===== config.mk =====
export PLATFORM = asap7
export DESIGN_NAME = mc_control_fsm
export DESIGN_NICKNAME = d
export VERILOG_FILES = /design/src/rtl/mc_control_fsm.sv
export SDC_FILE = /design/constraint.sdc
export NUM_CORES = 1
export LEC_CHECK = 0
export BUFFER_PORTS_ARGS = -buffer_cell BUFx2_ASAP7_75t_R
export CAP_MARGIN = 20
export CORE_MARGIN = 1.2
export CORE_UTILIZATION = 35
export CORNER = BC
export DETAILED_ROUTE_END_ITERATION = 10
export GPL_TIMING_DRIVEN = 0
export SYNTH_ARGS = -nofsm -noshare
export SYNTH_HDL_FRONTEND = slang
export SYNTH_SLANG_ARGS = --single-unit

===== constraint.sdc =====
# times in ps, capacitances in fF
create_clock -name clk -period 290 [get_ports clk]
set_input_delay 14.5 -clock clk [delete_from_list [all_inputs] [get_ports clk]]
set_output_delay 14.5 -clock clk [all_outputs]
set_load 2 [all_outputs]

===== src/rtl/mc_control_fsm.sv =====
// Multi-cycle MIPS control sequencer: walks each instruction through FETCH/DECODE/EXEC/MEM/WB
// over a shared memory port, counts retirements and traps on bus timeout or illegal opcode.
module mc_control_fsm #(
  parameter int unsigned TIMEOUT = 255,
  parameter int unsigned CNT_W   = 32
) (
  input  logic             clk,
  input  logic             rst_n,
  input  logic [5:0]       opcode,
  input  logic [5:0]       funct,
  input  logic             bcond,
  input  logic             mem_ready,
  output logic             mem_req,
  output logic             mem_we,
  output logic             iord,
  output logic             ir_write,
  output logic             pc_write,
  output logic [1:0]       pc_src,
  output logic             reg_write,
  output logic [1:0]       reg_dst,
  output logic             mem_to_reg,
  output logic [1:0]       alu_src,
  output logic [3:0]       alu_ctrl,
  output logic             retire,
  output logic [CNT_W-1:0] instr_count,
  output logic             bus_err,
  output logic             illegal,
  output logic [2:0]       state
);

  typedef enum logic [2:0] {
    S_FETCH  = 3'd0,
    S_DECODE = 3'd1,
    S_EXEC   = 3'd2,
    S_MEM    = 3'd3,
    S_WB     = 3'd4,
    S_HALT   = 3'd7
  } state_e;

  localparam logic [5:0] OP_R    = 6'b000000;
  localparam logic [5:0] OP_J    = 6'b000010;
  localparam logic [5:0] OP_JAL  = 6'b000011;
  localparam logic [5:0] OP_BEQ  = 6'b000100;
  localparam logic [5:0] OP_BNE  = 6'b000101;
  localparam logic [5:0] OP_ADDI = 6'b001000;
  localparam logic [5:0] OP_SLTI = 6'b001010;
  localparam logic [5:0] OP_ANDI = 6'b001100;
  localparam logic [5:0] OP_ORI  = 6'b001101;
  localparam logic [5:0] OP_XORI = 6'b001110;
  localparam logic [5:0] OP_LB   = 6'b100000;
  localparam logic [5:0] OP_LW   = 6'b100011;
  localparam logic [5:0] OP_SB   = 6'b101000;
  localparam logic [5:0] OP_SW   = 6'b101011;

  localparam logic [5:0] F_SLL = 6'b000000;
  localparam logic [5:0] F_SRL = 6'b000010;
  localparam logic [5:0] F_JR  = 6'b001000;
  localparam logic [5:0] F_ADD = 6'b100000;
  localparam logic [5:0] F_SUB = 6'b100010;
  localparam logic [5:0] F_AND = 6'b100100;
  localparam logic [5:0] F_OR  = 6'b100101;
  localparam logic [5:0] F_XOR = 6'b100110;
  localparam logic [5:0] F_SLT = 6'b101010;

  // The wait counter trips in the TIMEOUT-th consecutive cycle without mem_ready.
  localparam logic [15:0] WAIT_LAST = 16'(TIMEOUT - 1);

  state_e           state_q, state_d;
  logic [15:0]      wait_q, wait_d;
  logic [CNT_W-1:0] cnt_q, cnt_d;
  logic             bus_err_q, bus_err_d;
  logic             illegal_q, illegal_d;

  logic       is_r, is_j, is_jal, is_jr, is_br, is_ld, is_st, is_legal;
  logic [3:0] dec_alu;
  logic [1:0] dec_src;

  logic       mem_req_s, mem_we_s, iord_s, ir_write_s, pc_write_s;
  logic       reg_write_s, mem_to_reg_s, retire_s;
  logic [1:0] pc_src_s, reg_dst_s, alu_src_s;
  logic [3:0] alu_ctrl_s;
  logic       wait_expired;

  always_comb begin
    is_r     = 1'b0;
    is_j     = 1'b0;
    is_jal   = 1'b0;
    is_jr    = 1'b0;
    is_br    = 1'b0;
    is_ld    = 1'b0;
    is_st    = 1'b0;
    is_legal = 1'b1;
    dec_alu  = 4'd15;
    dec_src  = 2'd0;
    case (opcode)
      OP_R: begin
        is_r = 1'b1;
        case (funct)
          F_ADD: dec_alu = 4'd0;
          F_AND: dec_alu = 4'd1;
          F_OR:  dec_alu = 4'd2;
          F_SLT: dec_alu = 4'd4;
          F_SUB: dec_alu = 4'd6;
          F_XOR: dec_alu = 4'd7;
          F_SLL: begin dec_alu = 4'd3; dec_src = 2'd2; end
          F_SRL: begin dec_alu = 4'd5; dec_src = 2'd2; end
          F_JR:  is_jr = 1'b1;
          default: is_legal = 1'b0;
        endcase
      end
      OP_J:    is_j = 1'b1;
      OP_JAL:  is_jal = 1'b1;
      OP_BEQ:  begin is_br = 1'b1; dec_alu = 4'd8; end
      OP_BNE:  begin is_br = 1'b1; dec_alu = 4'd9; end
      OP_ADDI: begin dec_alu = 4'd0; dec_src = 2'd1; end
      OP_ANDI: begin dec_alu = 4'd1; dec_src = 2'd1; end
      OP_ORI:  begin dec_alu = 4'd2; dec_src = 2'd1; end
      OP_SLTI: begin dec_alu = 4'd4; dec_src = 2'd1; end
      OP_XORI: begin dec_alu = 4'd7; dec_src = 2'd1; end
      OP_LB, OP_LW: begin is_ld = 1'b1; dec_alu = 4'd0; dec_src = 2'd1; end
      OP_SB, OP_SW: begin is_st = 1'b1; dec_alu = 4'd0; dec_src = 2'd1; end
      default: is_legal = 1'b0;
    endcase
  end

  assign wait_expired = (wait_q == WAIT_LAST);

  always_comb begin
    state_d      = state_q;
    wait_d       = 16'd0;
    bus_err_d    = bus_err_q;
    illegal_d    = illegal_q;
    mem_req_s    = 1'b0;
    mem_we_s     = 1'b0;
    iord_s       = 1'b0;
    ir_write_s   = 1'b0;
    pc_write_s   = 1'b0;
    pc_src_s     = 2'd0;
    reg_write_s  = 1'b0;
    reg_dst_s    = 2'd0;
    mem_to_reg_s = 1'b0;
    alu_src_s    = 2'd0;
    alu_ctrl_s   = 4'd0;
    retire_s     = 1'b0;
    case (state_q)
      S_FETCH: begin
        mem_req_s = 1'b1;
        if (mem_ready) begin
          ir_write_s = 1'b1;
          pc_write_s = 1'b1;
          state_d    = S_DECODE;
        end else if (wait_expired) begin
          bus_err_d = 1'b1;
          state_d   = S_HALT;
        end else begin
          wait_d = wait_q + 16'd1;
        end
      end
      S_DECODE: begin
        if (!is_legal) begin
          illegal_d = 1'b1;
          state_d   = S_HALT;
        end else if (is_j || is_jal) begin
          pc_write_s  = 1'b1;
          pc_src_s    = 2'd2;
          reg_write_s = is_jal;
          reg_dst_s   = is_jal ? 2'd2 : 2'd0;
          retire_s    = 1'b1;
          state_d     = S_FETCH;
        end else if (is_jr) begin
          pc_write_s = 1'b1;
          pc_src_s   = 2'd3;
          retire_s   = 1'b1;
          state_d    = S_FETCH;
        end else begin
          state_d = S_EXEC;
        end
      end
      S_EXEC: begin
        alu_ctrl_s = dec_alu;
        alu_src_s  = dec_src;
        if (is_br) begin
          pc_write_s = bcond;
          pc_src_s   = 2'd1;
          retire_s   = 1'b1;
          state_d    = S_FETCH;
        end else if (is_ld || is_st) begin
          state_d = S_MEM;
        end else begin
          state_d = S_WB;
        end
      end
      S_MEM: begin
        mem_req_s = 1'b1;
        iord_s    = 1'b1;
        mem_we_s  = is_st;
        if (mem_ready) begin
          retire_s = is_st;
          state_d  = is_st ? S_FETCH : S_WB;
        end else if (wait_expired) begin
          bus_err_d = 1'b1;
          state_d   = S_HALT;
        end else begin
          wait_d = wait_q + 16'd1;
        end
      end
      S_WB: begin
        reg_write_s  = 1'b1;
        reg_dst_s    = is_r ? 2'd1 : 2'd0;
        mem_to_reg_s = is_ld;
        retire_s     = 1'b1;
        state_d      = S_FETCH;
      end
      S_HALT: begin
        wait_d = wait_q;
      end
      default: begin
        state_d = S_HALT;
      end
    endcase
  end

  assign cnt_d = cnt_q + {{(CNT_W-1){1'b0}}, retire_s};

  always_ff @(posedge clk or negedge rst_n) begin
    if (!rst_n) begin
      state_q   <= S_FETCH;
      wait_q    <= 16'd0;
      cnt_q     <= {CNT_W{1'b0}};
      bus_err_q <= 1'b0;
      illegal_q <= 1'b0;
    end else begin
      state_q   <= state_d;
      wait_q    <= wait_d;
      cnt_q     <= cnt_d;
      bus_err_q <= bus_err_d;
      illegal_q <= illegal_d;
    end
  end

  // Strobes are forced low while reset is held so a mid-access reset drops mem_req at once.
  assign mem_req     = rst_n & mem_req_s;
  assign mem_we      = rst_n & mem_we_s;
  assign iord        = rst_n & iord_s;
  assign ir_write    = rst_n & ir_write_s;
  assign pc_write    = rst_n & pc_write_s;
  assign pc_src      = rst_n ? pc_src_s : 2'd0;
  assign reg_write   = rst_n & reg_write_s;
  assign reg_dst     = rst_n ? reg_dst_s : 2'd0;
  assign mem_to_reg  = rst_n & mem_to_reg_s;
  assign alu_src     = rst_n ? alu_src_s : 2'd0;
  assign alu_ctrl    = rst_n ? alu_ctrl_s : 4'd0;
  assign retire      = rst_n & retire_s;
  assign instr_count = cnt_q;
  assign bus_err     = bus_err_q;
  assign illegal     = illegal_q;
  assign state       = state_q;

endmodule

==> flow_metrics.py, run 1 <==
metrics = {
    "status": {
        "status": "completed",
    },
    "detailed_routing": {
        "routedWlPerCell_um": 1.87,
        "drtPass1Iterations": 4,
        "wl_um": 1110,
        "drc": 0,
        "via_per_inst": 6.63,
        "first_iter_violations": 73,
        "via_count": 3921,
        "antenna_left": 0,
    },
    "worst_setup_path": {
        "worstPathMaxFanout": 10,
        "startpoint": "state[2]",
        "critical_path_class": "flop to output port",
        "crit_path_end_kind": "output port",
        "required_ps": 276,
        "r2r-end": "wait_q[15]",
        "r2r.worst_path.cells": 7,
        "start_kind": "flop",
        "r2r-start": "state[0]",
        "arrival_ps": 250,
        "ff2ff_setup_slack_ps": 28,
    },
    "sta": {
        "setup_tns_ps": 0,
        "tightest_slew_ps": 197,
        "skew_ps": 3.81,
        "fmax_mhz": 3780,
        "post-route-period-util": 0.913,
        "slew_headroom": 0.384,
        "timing.hold.ws_ps": 1.19,
        "final_max_slew_viol_count": 0,
        "hold_viol_final": 0,
        "rsz0062_at_grt": "no",
        "setup-violations-final": 0,
        "fin_crit_ps": 265,
    },
    "power": {
        "switching_share": 0.375,
        "p_int_uw": 400,
        "p_total_uw": 641,
        "pwr-share-clk": 0.227,
        "power_switching_uw": 241,
        "powerDensity_nw_per_um2": 10300,
        "peakVddDrop_uv": 2560,
        "p_leak_uw": 0.0393,
        "combPwrFrac": 0.359,
        "seqPwrFrac": 0.414,
    },
    "layout": {
        "final_cell_mix": "77 x BUFx2, 59 x INVx1, 53 x DFFASRHQNx1, 53 x TIEHIx1, 26 x AND3x1",
        "drive_above_1_share": 0.346,
        "areaGrowthSynthToFinish_pct": 20.5,
        "fin_util": 0.434,
        "nets": 518,
        "finalInstanceArea_um2": 62.1,
        "diodes": 0,
        "mostFrequentLayoutCell": "BUFx2",
        "fillers": 761,
    },
    "die": {
        "chipWidth_um": 14.5,
        "ios": 71,
        "row_count": 44,
        "die_area_um2": 211,
        "die_y_um": 14.5,
        "coreArea_um2": 143,
        "start_util": 0.360,
    },
    "clock_tree": {
        "post-cts-setup-buffers": 0,
        "clock_latency_ps": 46,
        "root_buffer": "BUFx4",
        "ctsResizeCount": 0,
        "htree_num_levels": 2,
        "cts_tree": "built",
        "clkTransAtPathRegs_ps": 23,
        "numCtsBuffers": 5,
        "numClockSinks": 53,
        "cts_max_path_buffers": 2,
    },
    "logic_synthesis": {
        "ys_top_cells_by_area": "DFFASRHQNx1 39%, XNOR2x2 5.6%, INVx1 5.0%",
        "netlist_area_um2": 51.5,
        "synth_top_flop_cell": "DFFASRHQNx1",
        "ys_types": 34,
        "synth_top_area_cell": "DFFASRHQNx1",
        "synth_seq_cells": 53,
        "ys_seq_area_frac": 0.390,
        "yosys_warnings": 1,
        "yosysTopAreaCellShare": 0.390,
        "async_flop_share": 1.00,
        "avgSynthCellArea_um2": 0.137,
        "synthCells": 375,
    },
    "placement": {
        "numPortBuffers": 67,
        "post_dp_cell_area_um2": 61.2,
        "place_hpwl_um": 845,
        "place_congestion": 0.528,
    },
    "global_routing": {
        "grt.overflow.total": 0,
        "grt_start_max_net_pins": 55,
        "track_usage": 0.0629,
        "grt_pass1_wl_um": 1750,
        "grt_pass1_vias": 3585,
    },
    "run": {
        "drv_cap": 0,
    },
    "worst_hold_path": {
        "hp-class": "input pin to async pin",
    },
}
==> synthesized netlist by cell type, types with 10 or more instances <==
master / n
INVx1: 59
DFFASRHQNx1: 53
AND3x1: 26
AND2x2: 20
OR3x1: 20
OR4x1: 19
XNOR2x2: 18
OR5x1: 16
OR2x2: 15
NOR2x1: 13
AO21x1: 12
XNOR2x1: 12
AND4x1: 10
NAND2x1: 10
==> registers in the layout (all words and copies together), names as in the netlist <==
signal,flops
bus_err,1
illegal,1
instr_count,32
state,3
wait_q,16
==> logic make-up (layout without fill, tap and decap cells) <==
kind of cell	count (synthesis)	in the layout	share of synthesized area
adder cells (fa/ha/maj)	1	1	0.00255
AO/OA/AOI/OAI	45	45	0.0980
AND/OR/NAND/NOR	163	163	0.309
buffers and inverters	73	149	0.0748
flip-flops	53	53	0.390
XOR/XNOR	39	39	0.125
other	1	53	0.000850
==> area by class of cell <==
| type | instances | area [um^2] | area share |
|---|---|---|---|
| inverter | 59 | 2.58 | 0.0416 |
| sequential | 53 | 20.1 | 0.324 |
| clock buffer | 5 | 0.510 | 0.00822 |
| timing repair buffer | 68 | 4.96 | 0.0799 |
| clock inverter | 3 | 0.262 | 0.00423 |
| tap | 88 | 2.57 | 0.0414 |
| multi-input combinational | 248 | 27.5 | 0.443 |
| tie | 53 | 2.32 | 0.0374 |
| buffer | 14 | 1.27 | 0.0204 |
==> power groups by stage <==
stage / Clock, uW / Combinational, uW / Sequential, uW
after CTS: 149 / 231 / 266
after floorplan: 0 / 182 / 270
after detailed placement: 0 / 230 / 273
after global routing: 155 / 243 / 267
after global placement: 0 / 229 / 273
final: 146 / 230 / 266
==> per-layer routing <==
metal / GRT usage / vias up / wire length (um)
M7: 0 / - / 0
M6: 0 / 0 / 0
M5: 0.0174 / 0 / 28
M4: 0.0183 / 31 / 86
M3: 0.124 / 217 / 531
M2: 0.146 / 2189 / 459
M1: - / 1484 / -
==> worst max path at each step <==
stage                       endpoint  slack, ps
final                     alu_src[1]         25
after global routing      alu_src[1]         16
after CTS                 alu_src[1]         24
after detailed placement  wait_q[15]         30
after global placement    wait_q[15]         31
after floorplan           wait_q[15]         43
==> metrics by stage <==
step | setup WS (ps) | instances
2_1_floorplan | 42.8 | 427
3_3_place_gp | 31.4 | 582
3_5_place_dp | 30.3 | 582
4_1_cts | 24.4 | 591
5_1_grt | 16.3 | 591
6_report | 25.3 | 591
==> worst max-delay path, cell delays in order (launching register included) <==
cell and delay, ps:
DFFASRHQNx1 41, BUFx2 20, BUFx2 27, AND3x1 27
AND2x2 23, INVx1 10, OR5x1 33, INVx1 7
BUFx2 15
==> repair_timing <==
item / in CTS / in global routing
hold buffers: 1 / 0
endpoints found under the hold margin: 1 / 0
endpoints found under the setup margin: 0 / 0
Power figures use the tool's default switching activity.
==> run 2: changes to the inputs <==
--- a/config.mk
+++ b/config.mk
@@ -10,6 +10,7 @@
 export CORE_MARGIN = 1.2
 export CORE_UTILIZATION = 35
 export CORNER = BC
+export CTS_BUF_LIST = BUFx16f_ASAP7_75t_R
 export DETAILED_ROUTE_END_ITERATION = 10
 export GPL_TIMING_DRIVEN = 0
 export SYNTH_ARGS = -nofsm -noshare
==> run 2 against run 1 <==
  * Final area up 1.6%
  * Sequential cell count unchanged
  * Die area stayed put
  * Hold slack improved by 15 ps
  * Setup slack improved by 3.6 ps
  * Global-route usage about the same
  * First-iteration DRC count fell by 6.8%
  * Critical endpoint is now wait_q[15]
==> flow_metrics.py, run 2 (synthesized netlist as in run 1, its figures left out) <==
metrics = {
    "die": {
        "coreArea_um2": 143,
        "chipWidth_um": 14.5,
        "ios": 71,
        "row_count": 44,
        "die_area_um2": 211,
        "die_y_um": 14.5,
        "start_util": 0.360,
    },
    "sta": {
        "timing.hold.ws_ps": 15.8,
        "setup_slack_ps": 29.0,
        "setup_tns_ps": 0,
        "rsz0062_at_grt": "no",
        "skew_ps": 3.02,
        "setup-violations-final": 0,
        "fin_crit_ps": 261,
        "post-route-period-util": 0.900,
        "slew_headroom": 0.405,
        "fmax_mhz": 3830,
        "tightest_slew_ps": 190,
        "hold_viol_final": 0,
        "final_max_slew_viol_count": 0,
    },
    "placement": {
        "post_dp_cell_area_um2": 61.2,
        "place_congestion": 0.528,
        "place_ws_ps": 30.3,
        "place_hpwl_um": 845,
        "numPortBuffers": 67,
    },
    "clock_tree": {
        "cts_tree": "built",
        "clock_latency_ps": 34,
        "post-cts-setup-buffers": 0,
        "clkTransAtPathRegs_ps": 10,
        "ctsResizeCount": 0,
        "cts_hold_buf": 0,
        "htree_num_levels": 2,
        "root_buffer": "BUFx16f",
        "cts_max_path_buffers": 2,
        "numClockSinks": 53,
        "numCtsBuffers": 5,
    },
    "detailed_routing": {
        "routedWlPerCell_um": 1.88,
        "via_per_inst": 6.59,
        "via_count": 3888,
        "drc": 0,
        "wl_um": 1110,
        "antenna_left": 0,
        "drtPass1Iterations": 3,
        "first_iter_violations": 68,
    },
    "worst_setup_path": {
        "startpoint": "state[0]",
        "worstPathMaxFanout": 10,
        "start_kind": "flop",
        "path_buf_inv": 1,
        "slowest_delay_ps": 49,
        "cp_top_family": "simple AND/OR/NAND/NOR gates",
        "crit_path_end_kind": "flop",
        "arrival_ps": 281,
        "slowest_stage": "OR5x1",
        "crit_cells": 7,
        "r2r-start": "state[0]",
        "critical_path_class": "flop to flop",
        "path_cells": "BUFx3 -> NOR3x1 -> OR3x1 -> OR5x1 -> OR4x1 -> XOR2x2 -> AND2x2",
        "required_ps": 310,
        "r2r.worst_path.cells": 7,
    },
    "global_routing": {
        "grt.overflow.total": 0,
        "grt_pass1_wl_um": 1750,
        "grt_pass1_vias": 3579,
        "m3_usage": 0.124,
        "use_m4": 0.0198,
        "track_usage": 0.0633,
        "grt-busiest-layer": "M2",
        "grt_start_max_net_pins": 55,
        "grtUsagem2": 0.146,
    },
    "run": {
        "drv_cap": 0,
    },
    "power": {
        "powerDensity_nw_per_um2": 12300,
        "peakVddDrop_uv": 3990,
        "p_leak_uw": 0.0405,
        "p_total_uw": 775,
    },
    "layout": {
        "largest_register_ff_count": 32,
        "nets": 517,
        "areaGrowthSynthToFinish_pct": 22.5,
        "fillers": 763,
        "mostFrequentLayoutCell": "BUFx2",
        "drive_above_1_share": 0.345,
        "finalInstanceArea_um2": 63.1,
        "final_cell_mix": "76 x BUFx2, 59 x INVx1, 53 x DFFASRHQNx1, 53 x TIEHIx1, 26 x AND3x1",
        "diodes": 0,
    },
    "worst_hold_path": {
        "hold_depth": 4,
        "hp-class": "input pin to flop",
        "worstHoldStart": "mem_ready",
    },
    "status": {
        "status": "completed",
    },
}
[run 2: layer usage]
| metal | wire length (um) | vias up |
|---|---|---|
| M4 | 87 | 28 |
| M2 | 454 | 2184 |
| M5 | 28 | 0 |
| M3 | 536 | 193 |
| M6 | 0 | 0 |
| M7 | 0 | - |
| M1 | - | 1483 |
[run 2: worst paths after layout]
path | slack (ps) | to
max in group asynchronous | 238 | instr_count[15]
max reg2reg | 29 | wait_q[15]
min | 16 | state[0]
min reg2reg | 42 | instr_count[31]
min in group asynchronous | 17 | wait_q[3]
max | 29 | wait_q[15]
[run 2: final cells by class]
| class | count | area [um^2] | area share |
|---|---|---|---|
| Multi-Input combinational cell | 248 | 27.5 | 0.436 |
| Clock inverter | 3 | 0.262 | 0.00416 |
| Buffer | 14 | 1.27 | 0.0201 |
| Sequential cell | 53 | 20.1 | 0.319 |
| Tap cell | 88 | 2.57 | 0.0407 |
| Clock buffer | 5 | 1.60 | 0.0254 |
| Inverter | 59 | 2.58 | 0.0409 |
| Timing Repair Buffer | 67 | 4.88 | 0.0774 |
| Tie cell | 53 | 2.32 | 0.0368 |
[run 2: worst reg2reg max path, stage by stage, from the launching register on]
cell and delay (ps):
DFFASRHQNx1 44, BUFx3 23, NOR3x1 18, OR3x1 38, OR5x1 50, OR4x1 34, XOR2x2 26, AND2x2 14
[run 2: where the power goes]
group / internal, uW / switching (uW) / total (uW) / leakage [uW]
clock: 164 / 113 / 277 / 0.00183
combinational: 105 / 125 / 230 / 0.0324
sequential: 249 / 19.1 / 268 / 0.00632
total: 518 / 257 / 775 / 0.0405
[run 2: stage by stage]
| step | std cells | utilization |
|---|---|---|
| floorplan | 427 | - |
| global placement | 582 | 0.428 |
| detailed placement | 582 | 0.428 |
| CTS | 590 | 0.441 |
| global route | 590 | 0.441 |
| finish | 590 | 0.441 |
==> run 3: changes to the inputs <==
--- a/config.mk
+++ b/config.mk
@@ -12,7 +12,8 @@
 export CORNER = BC
 export CTS_BUF_LIST = BUFx16f_ASAP7_75t_R
 export DETAILED_ROUTE_END_ITERATION = 10
-export GPL_TIMING_DRIVEN = 0
+export GPL_TIMING_DRIVEN = 1
+export MAX_ROUTING_LAYER = M5
 export SYNTH_ARGS = -nofsm -noshare
 export SYNTH_HDL_FRONTEND = slang
 export SYNTH_SLANG_ARGS = --single-unit
==> run 3 against run 2 <==
  * Utilization shrank 0.34 points
  * First-iteration DRC count rose by 50%
  * Die area unchanged
  * Maximum frequency increased by 3.1%
  * Register-to-register slack gained 8 ps
  * Global-route usage grew 2.1 points
  * Sequential cell count did not move
  * Sequential share of layout area grew 0.24 points
  * Hold slack lost 3.2 ps
  * Routed wire length increased by 1.6%
  * Final cell count decreased by 0.68%
  * Total power fell by 1.5%
  * Critical path type is now flop to output port
  * Highest routed layer unchanged
==> flow_metrics.py, run 3 (synthesized netlist as in run 1, its figures left out) <==
metrics = {
    "clock_tree": {
        "clkTransAtPathRegs_ps": 10,
        "cts_hold_buf": 2,
        "numClockSinks": 53,
        "numCtsBuffers": 5,
        "clock_latency_ps": 35,
        "root_buffer": "BUFx16f",
        "ctsResizeCount": 0,
        "cts_max_path_buffers": 2,
        "cts_tree": "built",
        "post-cts-setup-buffers": 0,
        "htree_num_levels": 2,
    },
    "sta": {
        "final_max_slew_viol_count": 0,
        "fin_crit_ps": 253,
        "rsz0062_at_grt": "no",
        "post-route-period-util": 0.873,
        "hold_viol_final": 0,
        "skew_ps": 4.33,
        "setup_tns_ps": 0,
        "setup-violations-final": 0,
        "slew_headroom": 0.638,
        "tightest_slew_ps": 116,
        "fmax_mhz": 3950,
    },
    "layout": {
        "finalInstanceArea_um2": 62.6,
        "largest_register_ff_count": 32,
        "drive_above_1_share": 0.339,
        "final_cell_mix": "72 x BUFx2, 59 x INVx1, 53 x DFFASRHQNx1, 53 x TIEHIx1, 26 x AND3x1",
        "fillers": 757,
        "nets": 513,
        "areaGrowthSynthToFinish_pct": 21.6,
        "fin_cells": 586,
        "mostFrequentLayoutCell": "BUFx2",
        "diodes": 0,
    },
    "die": {
        "die_y_um": 14.5,
        "coreArea_um2": 143,
        "ios": 71,
        "start_util": 0.360,
        "chipWidth_um": 14.5,
        "die_area_um2": 211,
        "row_count": 44,
    },
    "placement": {
        "place_congestion": 0.562,
        "place_hpwl_um": 855,
        "numPortBuffers": 70,
        "post_dp_cell_area_um2": 60.6,
        "place_inst": 576,
    },
    "worst_setup_path": {
        "arrival_ps": 239,
        "critical_path_class": "flop to output port",
        "crit_cells": 7,
        "path_buf_inv": 4,
        "slowest_delay_ps": 64,
        "worstPathMaxFanout": 9,
        "cp_top_family": "simple AND/OR/NAND/NOR gates",
        "r2r.worst_path.cells": 6,
        "start_kind": "flop",
        "slowest_stage": "DFFASRHQNx1",
        "path_cells": "INVx1 -> AND3x1 -> AND2x2 -> INVx1 -> OR5x1 -> INVx1 -> BUFx2",
        "required_ps": 276,
        "crit_path_end_kind": "output port",
        "worst_path_most_repeated_cell": "INVx1",
    },
    "global_routing": {
        "grt_pass1_wl_um": 1780,
        "grt.overflow.total": 0,
        "grt_pass1_vias": 3622,
        "track_usage": 0.0840,
        "grt_start_max_net_pins": 52,
    },
    "detailed_routing": {
        "first_iter_violations": 102,
        "wl_m4_um": 97,
        "via_count": 3978,
        "m3_length_um": 553,
        "antenna_left": 0,
        "wl_m2_um": 446,
        "drc": 0,
        "routedWlPerCell_um": 1.92,
        "wl_um": 1130,
        "drtPass1Iterations": 4,
        "via_per_inst": 6.79,
        "top_layer": "M5",
    },
    "worst_hold_path": {
        "hp-class": "input pin to async pin",
    },
    "power": {
        "peakVddDrop_uv": 3380,
        "p_leak_uw": 0.0398,
        "powerDensity_nw_per_um2": 12200,
        "p_total_uw": 763,
    },
    "run": {
        "drv_cap": 0,
    },
    "status": {
        "status": "completed",
    },
}
-- run 3: layer usage --
layer	track usage	up-vias
M1	-	1474
M2	0.148	2233
M3	0.131	241
M4	0.0166	30
M5	0.0180	0
M6	-	0
M7	-	-
-- run 3: layout make-up --
class                      count  area, um^2  area share
multi-input combinational    248        27.5       0.439
sequential                    53        20.1       0.321
timing repair buffer          77        5.69      0.0908
inverter                      59        2.58      0.0412
tap                           88        2.57      0.0410
tie                           53        2.32      0.0370
clock buffer                   5        1.60      0.0256
clock inverter                 3       0.248     0.00396
-- run 3: worst paths after layout --
kind                                   endpoint  slack (ps)            start
worst max-delay path                 alu_src[1]          37         state[1]
max in group asynchronous       instr_count[14]         227            rst_n
worst min register to register  instr_count[31]          43  instr_count[31]
worst max register to register       wait_q[15]          37         state[1]
min in group clk                       state[0]          16        mem_ready
worst min-delay path                    bus_err          13            rst_n
-- run 3: worst min-delay path, cell delays in order --
cell   delay [ps]
BUFx2          10
BUFx2          18
BUFx2          23
-- run 3: power breakdown --
part	total (uW)	internal, uW	switching (uW)
sequential	276	249	27.1
combinational	214	99.0	115
clock	274	163	111
-- run 3: stage by stage --
stage                util  hold WS (ps)  worst slack [ps]
floorplan               -         -2.40              42.8
global placement    0.424          18.4              42.8
detailed placement  0.424          18.6              40.9
CTS                 0.438          11.1              35.1
global route        0.438          12.9              26.5
finish              0.438          12.6              36.8
